==> src/rtl/stfq_rank_compute.sv <==
// Start-Time Fair Queueing rank stage: tags each accepted packet with a start-time
// priority from a per-flow finish table and a global virtual time, then offers it to the PIFO.
module stfq_rank_compute #(
  parameter int NUM_FLOWS    = 16,
  parameter int MAX_PRIORITY = 256,
  parameter int DATA_WIDTH   = 8,
  parameter int LEN_WIDTH    = 8,
  localparam int FLOW_WIDTH  = $clog2(NUM_FLOWS),
  localparam int PRIO_WIDTH  = $clog2(MAX_PRIORITY)
) (
  input  logic                  clk,
  input  logic                  reset,
  input  logic                  i__pkt_valid,
  input  logic [FLOW_WIDTH-1:0] i__pkt_flow,
  input  logic [LEN_WIDTH-1:0]  i__pkt_len,
  input  logic [DATA_WIDTH-1:0] i__pkt_data,
  output logic                  o__pkt_ready,
  output logic                  o__enq_valid,
  output logic [PRIO_WIDTH-1:0] o__enq_priority,
  output logic [DATA_WIDTH-1:0] o__enq_data,
  input  logic                  i__enq_ready,
  input  logic                  i__deq_valid,
  input  logic [PRIO_WIDTH-1:0] i__deq_priority,
  input  logic                  i__clear_all
);

  localparam int SUM_W = ((LEN_WIDTH > PRIO_WIDTH) ? LEN_WIDTH : PRIO_WIDTH) + 1;
  localparam logic [PRIO_WIDTH-1:0] PRIO_MAX = PRIO_WIDTH'(MAX_PRIORITY - 1);

  logic [PRIO_WIDTH-1:0] finish_q [NUM_FLOWS];
  logic [NUM_FLOWS-1:0]  seen_q;
  logic [PRIO_WIDTH-1:0] vtime_q;

  logic                  accept;
  logic [PRIO_WIDTH-1:0] finish_rd;
  logic [PRIO_WIDTH-1:0] start;
  logic [SUM_W-1:0]      finish_sum;
  logic [PRIO_WIDTH-1:0] finish_new;

  assign o__pkt_ready = ~reset & (~o__enq_valid | i__enq_ready);
  assign accept       = i__pkt_valid & o__pkt_ready;

  // A flow that has fallen behind virtual time restarts at vtime; the sum is
  // saturated rather than wrapped so tags never go backwards.
  always_comb begin
    finish_rd  = finish_q[i__pkt_flow];
    start      = (seen_q[i__pkt_flow] && (finish_rd > vtime_q)) ? finish_rd : vtime_q;
    finish_sum = SUM_W'(start) + SUM_W'(i__pkt_len);
    finish_new = (finish_sum > SUM_W'(MAX_PRIORITY - 1)) ? PRIO_MAX
                                                        : finish_sum[PRIO_WIDTH-1:0];
  end

  // Finish contents are only meaningful behind a seen bit, so they need no reset.
  always_ff @(posedge clk) begin
    if (accept && !i__clear_all) begin
      finish_q[i__pkt_flow] <= finish_new;
    end
  end

  always_ff @(posedge clk) begin
    if (reset) begin
      o__enq_valid    <= 1'b0;
      o__enq_priority <= '0;
      o__enq_data     <= '0;
      vtime_q         <= '0;
      seen_q          <= '0;
    end else if (i__clear_all) begin
      o__enq_valid <= 1'b0;
      vtime_q      <= '0;
      seen_q       <= '0;
    end else begin
      if (accept) begin
        o__enq_valid             <= 1'b1;
        o__enq_priority          <= start;
        o__enq_data              <= i__pkt_data;
        seen_q[i__pkt_flow]      <= 1'b1;
      end else if (o__enq_valid && i__enq_ready) begin
        o__enq_valid <= 1'b0;
      end
      // Same-cycle accepts above already used the pre-update vtime.
      if (i__deq_valid && (i__deq_priority > vtime_q)) begin
        vtime_q <= i__deq_priority;
      end
    end
  end

endmodule

==> config.mk <==
export PLATFORM = ihp-sg13g2
export DESIGN_NAME = stfq_rank_compute
export DESIGN_NICKNAME = d
export VERILOG_FILES = /design/src/rtl/stfq_rank_compute.sv
export SDC_FILE = /design/constraint.sdc
export NUM_CORES = 1
export LEC_CHECK = 0
export ABC_AREA = 1
export ABC_CLOCK_PERIOD_IN_PS = 2900
export BUFFER_PORTS_ARGS = -buffer_cell sg13g2_buf_2
export CORE_ASPECT_RATIO = 0.75
export CORE_MARGIN = 30
export CORE_UTILIZATION = 30
export DETAILED_ROUTE_END_ITERATION = 12
export PLACE_DENSITY = 0.46
export SYNTH_ARGS = -nofsm -noshare
export SYNTH_HDL_FRONTEND = slang
export SYNTH_SLANG_ARGS = --single-unit
==> constraint.sdc <==
create_clock -name clk -period 2.9 [get_ports clk]
set_input_delay 0.58 -clock clk [delete_from_list [all_inputs] [get_ports clk]]
set_output_delay 0.58 -clock clk [all_outputs]
set_load 0.005 [all_outputs]
==> results_dict.tcl, run 1 <==
set metrics [dict create \
    gp_congestion 0.465 \
    finalCritPeriodShare 1.02 \
    hpwl_um 33400 \
    antenna_found_initial 0 \
    synth_cell_type_count 29 \
    grt_start_max_net_pins 17 \
    rr_startpoint "finish_q[14][3]$_DFFE_PP_" \
    crit_path_end_kind "register" \
    cts.sinks 169 \
    cellPowerDensity_mw_per_mm2 313 \
    slew_headroom 0.835 \
    routed_via_density 5.07 \
    outcome "finished with violations" \
    synth_cells 1197 \
    cts_buffers 49 \
    drt_iter0_drc 352 \
    grt_use_total 0.0627 \
    timing.final.ws_setup_ns -0.0625 \
    drive_gt1_frac 0.298 \
    clock_path_buffers 3 \
    finalClockSkew_ns 0.00791 \
    grt_overflow 0 \
    rows 54 \
    crit_family "simple AND/OR/NAND/NOR gates" \
    r2r_end "finish_q[9][5]$_DFFE_PP_" \
    avgRoutedWirePerCell_um 26.5 \
    rsz0062_at_grt "true" \
    cp-start-kind "input pin" \
    vias 8259 \
    post-place-ws_ns -0.705 \
    hp-class "register to register" \
    well_tap_count 0 \
    die_h_um 268 \
    hold_path_depth 2 \
    finalHoldViolations 0 \
    min_period_ns 2.96 \
    diodes 0 \
    grt_pass1_wl_um 63300 \
    hold_end "finish_q[4][1]$_DFFE_PP_" \
    first_pass_iters 4 \
    fp.dieArea_mm2 0.0904 \
    areaGrowthSynthToFinish_pct 30.5 \
    cp.arrival_ns 3.22 \
    grt_pass1_vias 8759 \
    required_ns 3.16 \
    insertion_delay_ns 0.38 \
    power_w 0.00706 \
    slowest_stage "nand2_2" \
    min_from "finish_q[4][1]$_DFFE_PP_" \
    cap_viol_max_count 0 \
    crit_start "i__pkt_flow[0]" \
    final_util 0.400 \
    synth_area_per_cell_um2 14.5 \
    ant_nets 0 \
    htree_levels 5 \
    routed_wl_um 43200 \
    peakVddDrop_mv 9.68 \
    nNetsFinal 1656 \
    fmax_mhz 338 \
    violations "fanout limit, setup timing" \
    power.leakage_nw 2240 \
    coreArea_mm2 0.0565 \
    crit_buf_inv 9 \
    yosys_warnings 1 \
    start_util 0.306 \
    finalSetupViolations 51 \
    worst_pin_slew_ns 0.414 \
    path_max_fanout 7 \
    synth-seq-cells 169 \
    cts_tree "built" \
    cpMostUsedCell "nand2_2" \
    clk_pin_slew_ns 0.03 \
    cts-root-buf "buf_8" \
    netlist_area_mm2 0.0173 \
    worstSetupPathType "input pin to register" \
    r2r_cells 34 \
    drcViolationCount 0 \
    slew_viol_final 0 \
    reg2reg_slack_ns 0.20 \
    synth_seq_area_share 0.479 \
    max_stage_delay_ns 0.14 \
    drv_fanout 1 \
    port_buffers 51 \
    die_x_um 337 \
    io_pins 52 \
]
==> layer usage <==
| metal | global-route usage | routed length, um |
|---|---|---|
| Metal2 | 0.130 | 20700 |
| Metal3 | 0.121 | 22000 |
| Metal4 | 0 | 518 |
| Metal5 | 0 | 1 |
==> flip-flops by register name (all words and copies together) (netlist names) <==
| name | flops |
|---|---|
| finish_q | 128 |
| vtime_q | 8 |
| o__enq_data | 8 |
| seen_q | 16 |
| o__enq_priority | 8 |
| o__enq_valid | 1 |
==> cells in the mapped netlist <==
library cell / count / area [um^2]
nand2b_2: 1 / 14.5
nor2_1: 100 / 726
nor2_2: 16 / 174
nand2_2: 174 / 1890
dfrbpq_1: 169 / 8280
buf_16: 2 / 90.7
nor4_1: 1 / 10.9
nor2b_1: 6 / 54.4
nand2_1: 367 / 2660
tiehi: 1 / 7.26
inv_4: 1 / 10.9
mux2_1: 11 / 200
a21oi_2: 2 / 29.0
a22oi_1: 11 / 119
buf_8: 18 / 425
nor3_1: 3 / 27.2
a21oi_1: 53 / 481
nand3_1: 51 / 463
buf_1: 17 / 123
inv_1: 93 / 506
xnor2_1: 9 / 131
nand2b_1: 7 / 63.5
inv_8: 2 / 36.3
o21ai_1: 56 / 508
inv_2: 1 / 7.26
buf_2: 19 / 172
nand3b_1: 1 / 12.7
xor2_1: 2 / 29.0
buf_4: 3 / 43.5
==> placed cells by master, fill, tap and decap left out, types with 8 or more instances in the layout <==
| cell type | Yosys | final |
|---|---|---|
| a21oi_1 | 53 | 49 |
| inv_1 | 93 | 101 |
| o21ai_1 | 56 | 56 |
| nor2_2 | 16 | 46 |
| buf_16 | 2 | 21 |
| nand3_1 | 51 | 51 |
| buf_4 | 3 | 8 |
| buf_2 | 19 | 78 |
| nor2_1 | 100 | 70 |
| nand2_2 | 174 | 244 |
| a22oi_1 | 11 | 11 |
| tiehi | 1 | 169 |
| dfrbpq_1 | 169 | 169 |
| buf_8 | 18 | 73 |
| buf_1 | 17 | 134 |
| xnor2_1 | 9 | 9 |
| nand2_1 | 367 | 297 |
| mux2_1 | 11 | 11 |
==> layout make-up <==
class | instances | area, um^2
fill | 3654 | 33900
tie | 169 | 1230
multi-input combinational | 871 | 8000
inverter | 97 | 562
clock buffer | 49 | 1500
clock inverter | 9 | 49.0
sequential | 169 | 8280
timing repair buffer | 265 | 2970
==> timing repair <==
item                       in CTS  in global routing
setup endpoints to repair     128                128
pin swaps                      35                 31
resized for setup              53                107
setup buffers                  34                 17
hold endpoints to repair        0                  0
hold buffers                    0                  0
==> cells by family (layout without fill, tap and decap cells) <==
| logic type | Yosys count | count (layout) | share of synthesized area |
|---|---|---|---|
| and+or+nand+nor | 727 | 727 | 0.353 |
| DFF | 169 | 169 | 0.479 |
| buffers and inverters | 156 | 420 | 0.0818 |
| AOI/OAI and AO/OA | 122 | 122 | 0.0657 |
| xor gates and xnor gates | 11 | 11 | 0.00923 |
| muxes | 11 | 11 | 0.0115 |
| other | 1 | 169 | 0.000419 |
==> how the worst max path moves through the flow <==
stage	endpoint	slack, ns	depth (start not counted)
6_report	finish_q[9][5]$_DFFE_PP_	-0.06	36
5_1_grt	finish_q[9][5]$_DFFE_PP_	-0.29	37
4_1_cts	finish_q[15][5]$_DFFE_PP_	-0.02	35
3_5_place_dp	finish_q[15][5]$_DFFE_PP_	-0.70	36
3_3_place_gp	finish_q[15][5]$_DFFE_PP_	-0.65	33
2_1_floorplan	finish_q[10][4]$_DFFE_PP_	0.003	36
==> power by group <==
| part | internal [W] | switching (W) |
|---|---|---|
| Clock | 0.00165 | 0.000836 |
| Combinational | 0.000410 | 0.000493 |
| Sequential | 0.00357 | 0.000110 |
==> per-stage QoR <==
step	cell area [um^2]	instances	hold WS, ns	setup TNS (ns)
after global placement	19900	1528	0.282	-74.17
after detailed placement	19900	1528	0.283	-81.31
after CTS	22000	1616	0.294	-0.126
final	22600	1629	0.293	-0.978
after floorplan	18500	1365	0.271	0
after global routing	22600	1629	0.304	-28.37
==> tightest hold or removal path: stages (launching register included) <==
cell and delay, ns:
dfrbpq_1 0.18, nand2_1 0.04, nand2_1 0.04
Note: power is estimated with default switching activity, not from simulation.
==> inputs of run 2 (changes only) <==
Settings changed: CORE_ASPECT_RATIO 0.75 to default.
==> run 2 against run 1 <==
  * Via count about the same
  * Clock-buffer cell count unchanged
  * Global-route usage fell by 0.35 points
  * Clock skew barely moved
  * Critical path depth did not move
  * Clock power is essentially flat
  * Flip-flop and latch count did not move
  * The run still ends with fanout limit, setup timing unresolved
  * Total power about the same
  * Setup slack got worse by 0.025 ns
  * First-iteration DRC count shrank 8.8%
==> results_dict.tcl, run 2 (synthesized netlist as in run 1, its figures left out) <==
set metrics [dict create \
    outcome "finished with violations" \
    violations "fanout limit, setup timing" \
    die_h_um 300 \
    grt_overflow 0 \
    pwr-share-seq 0.519 \
    peakVddDrop_mv 18.0 \
    worst_pin_slew_ns 0.334 \
    clkPwrFrac 0.351 \
    power_w 0.00707 \
    drv_fanout 1 \
    cp-start-kind "input pin" \
    cellPowerDensity_mw_per_mm2 311 \
    final_common_cell "nand2_1" \
    rows 63 \
    drcViolationCount 0 \
    hold_buffers 0 \
    cts_buffers 49 \
    fp.dieArea_mm2 0.0901 \
    drt_iter0_drc 321 \
    first_pass_iters 6 \
    slowest_stage "nor2_2" \
    slew_headroom 0.867 \
    ant_nets 0 \
    routed_via_density 5.02 \
    cts-root-buf "buf_8" \
    timing.hold.ws_ns 0.292 \
    grt_pass1_vias 8717 \
    drive_gt1_frac 0.280 \
    finalCritPeriodShare 1.03 \
    areaGrowthSynthToFinish_pct 31.4 \
    clk_pin_slew_ns 0.03 \
    power.leakage_nw 2270 \
    final_util 0.398 \
    finalClockSkew_ns 0.00797 \
    cts_tree "built" \
    largest_reg_flops 128 \
    fmax_mhz 335 \
    grt_start_max_net_pins 17 \
    worstSetupPathType "input pin to register" \
    internal_power_w 0.00564 \
    min_period_ns 2.99 \
    layout_common_cells "nand2_1 (309), nand2_2 (232), dfrbpq_1 (169), tiehi (169), buf_1 (167)" \
    cp.arrival_ns 3.24 \
    finalHoldViolations 0 \
    io_pins 52 \
    largestRegisters "finish_q x128, seen_q x16" \
    antenna_found_initial 0 \
    hpwl_um 30800 \
    avgRoutedWirePerCell_um 24.7 \
    crit_path_end_kind "register" \
    finalSetupViolations 110 \
    cts.sinks 169 \
    diodes 0 \
    rsz0062_at_grt "true" \
    grt_pass1_wl_um 60700 \
    start_util 0.303 \
    regMostFlops "finish_q" \
    cpMostUsedCell "nand2_2" \
    nNetsFinal 1673 \
    timing.final.ws_setup_ns -0.0877 \
    insertion_delay_ns 0.37 \
    required_ns 3.16 \
    gp_congestion 0.499 \
    setup_tns_ns -5.11 \
    htree_levels 5 \
    slew_viol_final 0 \
    sw_frac_of_total 0.202 \
    clock_path_buffers 3 \
    die_x_um 300 \
    combPwrFrac 0.131 \
    vias 8260 \
    well_tap_count 0 \
    grt_use_total 0.0592 \
    path_max_fanout 8 \
    cap_viol_max_count 0 \
    coreArea_mm2 0.0570 \
    max_stage_delay_ns 0.14 \
    post-place-ws_ns -0.559 \
    port_buffers 51 \
    routed_wl_um 40600 \
    p_switching_w 0.00143 \
    hp-class "register to register" \
]
[run 2: cell types whose count changed in the layout (fill, tap and decap cells not counted), sizes merged]
cell / before / now
buf: 314 / 331
[run 2: per-layer routing]
| metal | global-route usage | up-vias | routed length [um] |
|---|---|---|---|
| Metal1 | - | 4546 | - |
| Metal5 | 0 | - | 32 |
| Metal4 | 0.000993 | 2 | 611 |
| Metal2 | 0.132 | 3606 | 20300 |
| Metal3 | 0.106 | 106 | 19700 |
[run 2: cell type report]
| class | count | area, um^2 |
|---|---|---|
| clock buffer | 49 | 1500 |
| multi-input combinational | 871 | 7970 |
| clock inverter | 9 | 49.0 |
| fill | 3676 | 34300 |
| sequential | 169 | 8280 |
| tie | 169 | 1230 |
| inverter | 97 | 562 |
| timing repair buffer | 282 | 3140 |
[run 2: final timing paths]
kind | to | cells after the start | slack [ns] | from
setup / recovery | finish_q[3][0]$_DFFE_PP_ | 36 | -0.09 | i__pkt_flow[1]
hold / removal | finish_q[6][0]$_DFFE_PP_ | 2 | 0.29 | finish_q[6][0]$_DFFE_PP_
setup reg to reg | finish_q[3][0]$_DFFE_PP_ | 33 | 0.18 | finish_q[15][2]$_DFFE_PP_
hold reg to reg | finish_q[6][0]$_DFFE_PP_ | 2 | 0.29 | finish_q[6][0]$_DFFE_PP_
[run 2: power groups by stage]
stage | logic [W] | clock network (W) | registers (W)
2_1_floorplan | 0.000525 | 0 | 0.00366
3_3_place_gp | 0.000788 | 0 | 0.00369
3_5_place_dp | 0.000793 | 0 | 0.00369
4_1_cts | 0.000844 | 0.00253 | 0.00367
5_1_grt | 0.00102 | 0.00263 | 0.00369
6_report | 0.000924 | 0.00248 | 0.00367
[run 2: stage by stage]
step                area, um^2  std cells
global route             22700       1646
detailed placement       19900       1522
finish                   22700       1646
CTS                      22100       1625
global placement         19900       1522
floorplan                18500       1365
[run 2: timing repair]
item	in CTS	in global routing
pin swaps	29	50
gates resized for setup	51	83
setup buffers	47	23
setup endpoints to repair	110	128
[run 2: critical path, delay by kind of cell]
family / cells / cell delay, ns
simple gates: 26 / 1.78
compound gates: 3 / 0.18
buf+inv: 7 / 0.71
==> inputs of run 3 (changes only) <==
Settings changed: REMOVE_ABC_BUFFERS from default to 1.
==> run 3 against run 2 <==
  * The flow still finishes with violations (fanout limit, setup timing)
  * Sequential share of layout area is 0.42 points higher
  * Die area unchanged
  * Global-route usage about the same
  * First-iteration DRC count down 8.7%
  * Via count shrank 0.86%
==> results_dict.tcl, run 3 (synthesized netlist as in run 1, its figures left out) <==
set metrics [dict create \
    final_util 0.394 \
    drive_gt1_frac 0.294 \
    cts-root-buf "buf_8" \
    vias 8189 \
    cp.arrival_ns 3.19 \
    power.leakage_nw 2280 \
    fmax_mhz 341 \
    finalHoldViolations 0 \
    cts_buffers 49 \
    cellPowerDensity_mw_per_mm2 313 \
    timing.hold.ws_ns 0.291 \
    grt_start_max_net_pins 17 \
    grt_pass1_wl_um 60800 \
    grt_pass1_vias 8773 \
    well_tap_count 0 \
    cts.sinks 169 \
    hold_buffers 0 \
    insertion_delay_ns 0.37 \
    diodes 0 \
    final_area_mm2 0.0225 \
    drt_iter0_drc 293 \
    sw_frac_of_total 0.201 \
    finalClockSkew_ns 0.00695 \
    cts_tree "built" \
    drcViolationCount 0 \
    clk_pin_slew_ns 0.03 \
    rsz0062_at_grt "true" \
    p_switching_w 0.00141 \
    start_util 0.303 \
    post-place-ws_ns -0.683 \
    outcome "finished with violations" \
    path_max_fanout 8 \
    hp-class "register to register" \
    finalCritPeriodShare 1.01 \
    worst_pin_slew_ns 0.476 \
    drv_fanout 1 \
    routed_wl_um 40800 \
    peakVddDrop_mv 8.60 \
    hpwl_um 31500 \
    coreArea_mm2 0.0570 \
    busiest_layer "Metal2" \
    ant_nets 0 \
    cpMostUsedCell "nand2_2" \
    grt_use_total 0.0596 \
    min_period_ns 2.93 \
    die_x_um 300 \
    avgRoutedWirePerCell_um 25.1 \
    pwr-share-seq 0.522 \
    combPwrFrac 0.127 \
    use_metal2 0.134 \
    rows 63 \
    fp.dieArea_mm2 0.0901 \
    timing.final.ws_setup_ns -0.0323 \
    required_ns 3.16 \
    layout_common_cells "nand2_1 (299), nand2_2 (242), dfrbpq_1 (169), tiehi (169), buf_1 (143)" \
    nFillCells 3696 \
    port_buffers 51 \
    crit_path_end_kind "register" \
    largest_reg_flops 128 \
    first_pass_iters 4 \
    final_common_cell "nand2_1" \
    register_area_mm2 0.00828 \
    io_pins 52 \
    cp-start-kind "input pin" \
    slowest_stage "buf_8" \
    clock_path_buffers 3 \
    use_metal3 0.105 \
    slew_viol_final 0 \
    cap_viol_max_count 0 \
    regMostFlops "finish_q" \
    internal_power_w 0.00561 \
    multiInputGateArea_mm2 0.00803 \
    antenna_found_initial 0 \
    htree_levels 5 \
    power_w 0.00703 \
    largestRegisters "finish_q x128, seen_q x16" \
    violations "fanout limit, setup timing" \
    max_stage_delay_ns 0.13 \
    slew_headroom 0.810 \
    nNetsFinal 1649 \
    areaGrowthSynthToFinish_pct 29.9 \
    grt_overflow 0 \
    routed_via_density 5.05 \
    dpl_cell_area_mm2 0.0198 \
    use_metal4 0.00128 \
    die_h_um 300 \
    worstSetupPathType "input pin to register" \
    finalSetupViolations 63 \
    clkPwrFrac 0.351 \
    gp_congestion 0.506 \
]
run 3: cell types whose count changed in the layout (fill, tap and decap cells not counted), sizes merged:
cell,before,now
buf,331,307
run 3: path summary, 6_finish.rpt:
kind / depth (start not counted) / to / slack (ns) / from
worst max-delay path: 35 / finish_q[4][5]$_DFFE_PP_ / -0.03 / i__pkt_flow[1]
worst min-delay path: 2 / finish_q[3][3]$_DFFE_PP_ / 0.29 / finish_q[3][3]$_DFFE_PP_
worst max register to register: 32 / finish_q[4][5]$_DFFE_PP_ / 0.29 / finish_q[15][5]$_DFFE_PP_
worst min register to register: 2 / finish_q[3][3]$_DFFE_PP_ / 0.29 / finish_q[3][3]$_DFFE_PP_
run 3: critical path: cells and delay by family:
| family | cells | cell delay, ns |
|---|---|---|
| xor gates and xnor gates | 1 | 0.09 |
| buffers and inverters | 7 | 0.67 |
| AOI/OAI and AO/OA | 2 | 0.10 |
| and+or+nand+nor | 25 | 1.74 |
run 3: power groups by stage:
stage	combinational, W	sequential [W]	clock, W
floorplan	0.000458	0.00366	0
global placement	0.000772	0.00369	0
detailed placement	0.000778	0.00370	0
CTS	0.000842	0.00367	0.00251
global route	0.000995	0.00369	0.00261
finish	0.000889	0.00367	0.00247
run 3: cell type report:
class / instances / area share
multi-input combinational: 871 / 0.357
sequential: 169 / 0.368
inverter: 97 / 0.0250
timing repair buffer: 258 / 0.126
clock inverter: 9 / 0.00218
clock buffer: 49 / 0.0669
tie: 169 / 0.0546
run 3: timing repair:
action,in CTS,in global routing
pin swaps,26,42
gates resized for setup,65,99
setup buffers,33,17
endpoints found under the setup margin,128,128
run 3: metal layers:
metal	wire length [um]	vias up
Metal5	0	-
Metal4	681	0
Metal3	19400	98
Metal2	20700	3583
Metal1	-	4508
run 3: through the flow:
| step | cells | setup TNS (ns) |
|---|---|---|
| floorplan | 1306 | -35.38 |
| global placement | 1522 | -81.51 |
| detailed placement | 1522 | -79.99 |
| CTS | 1611 | -1.31 |
| global route | 1622 | -22.91 |
| finish | 1622 | -0.964 |
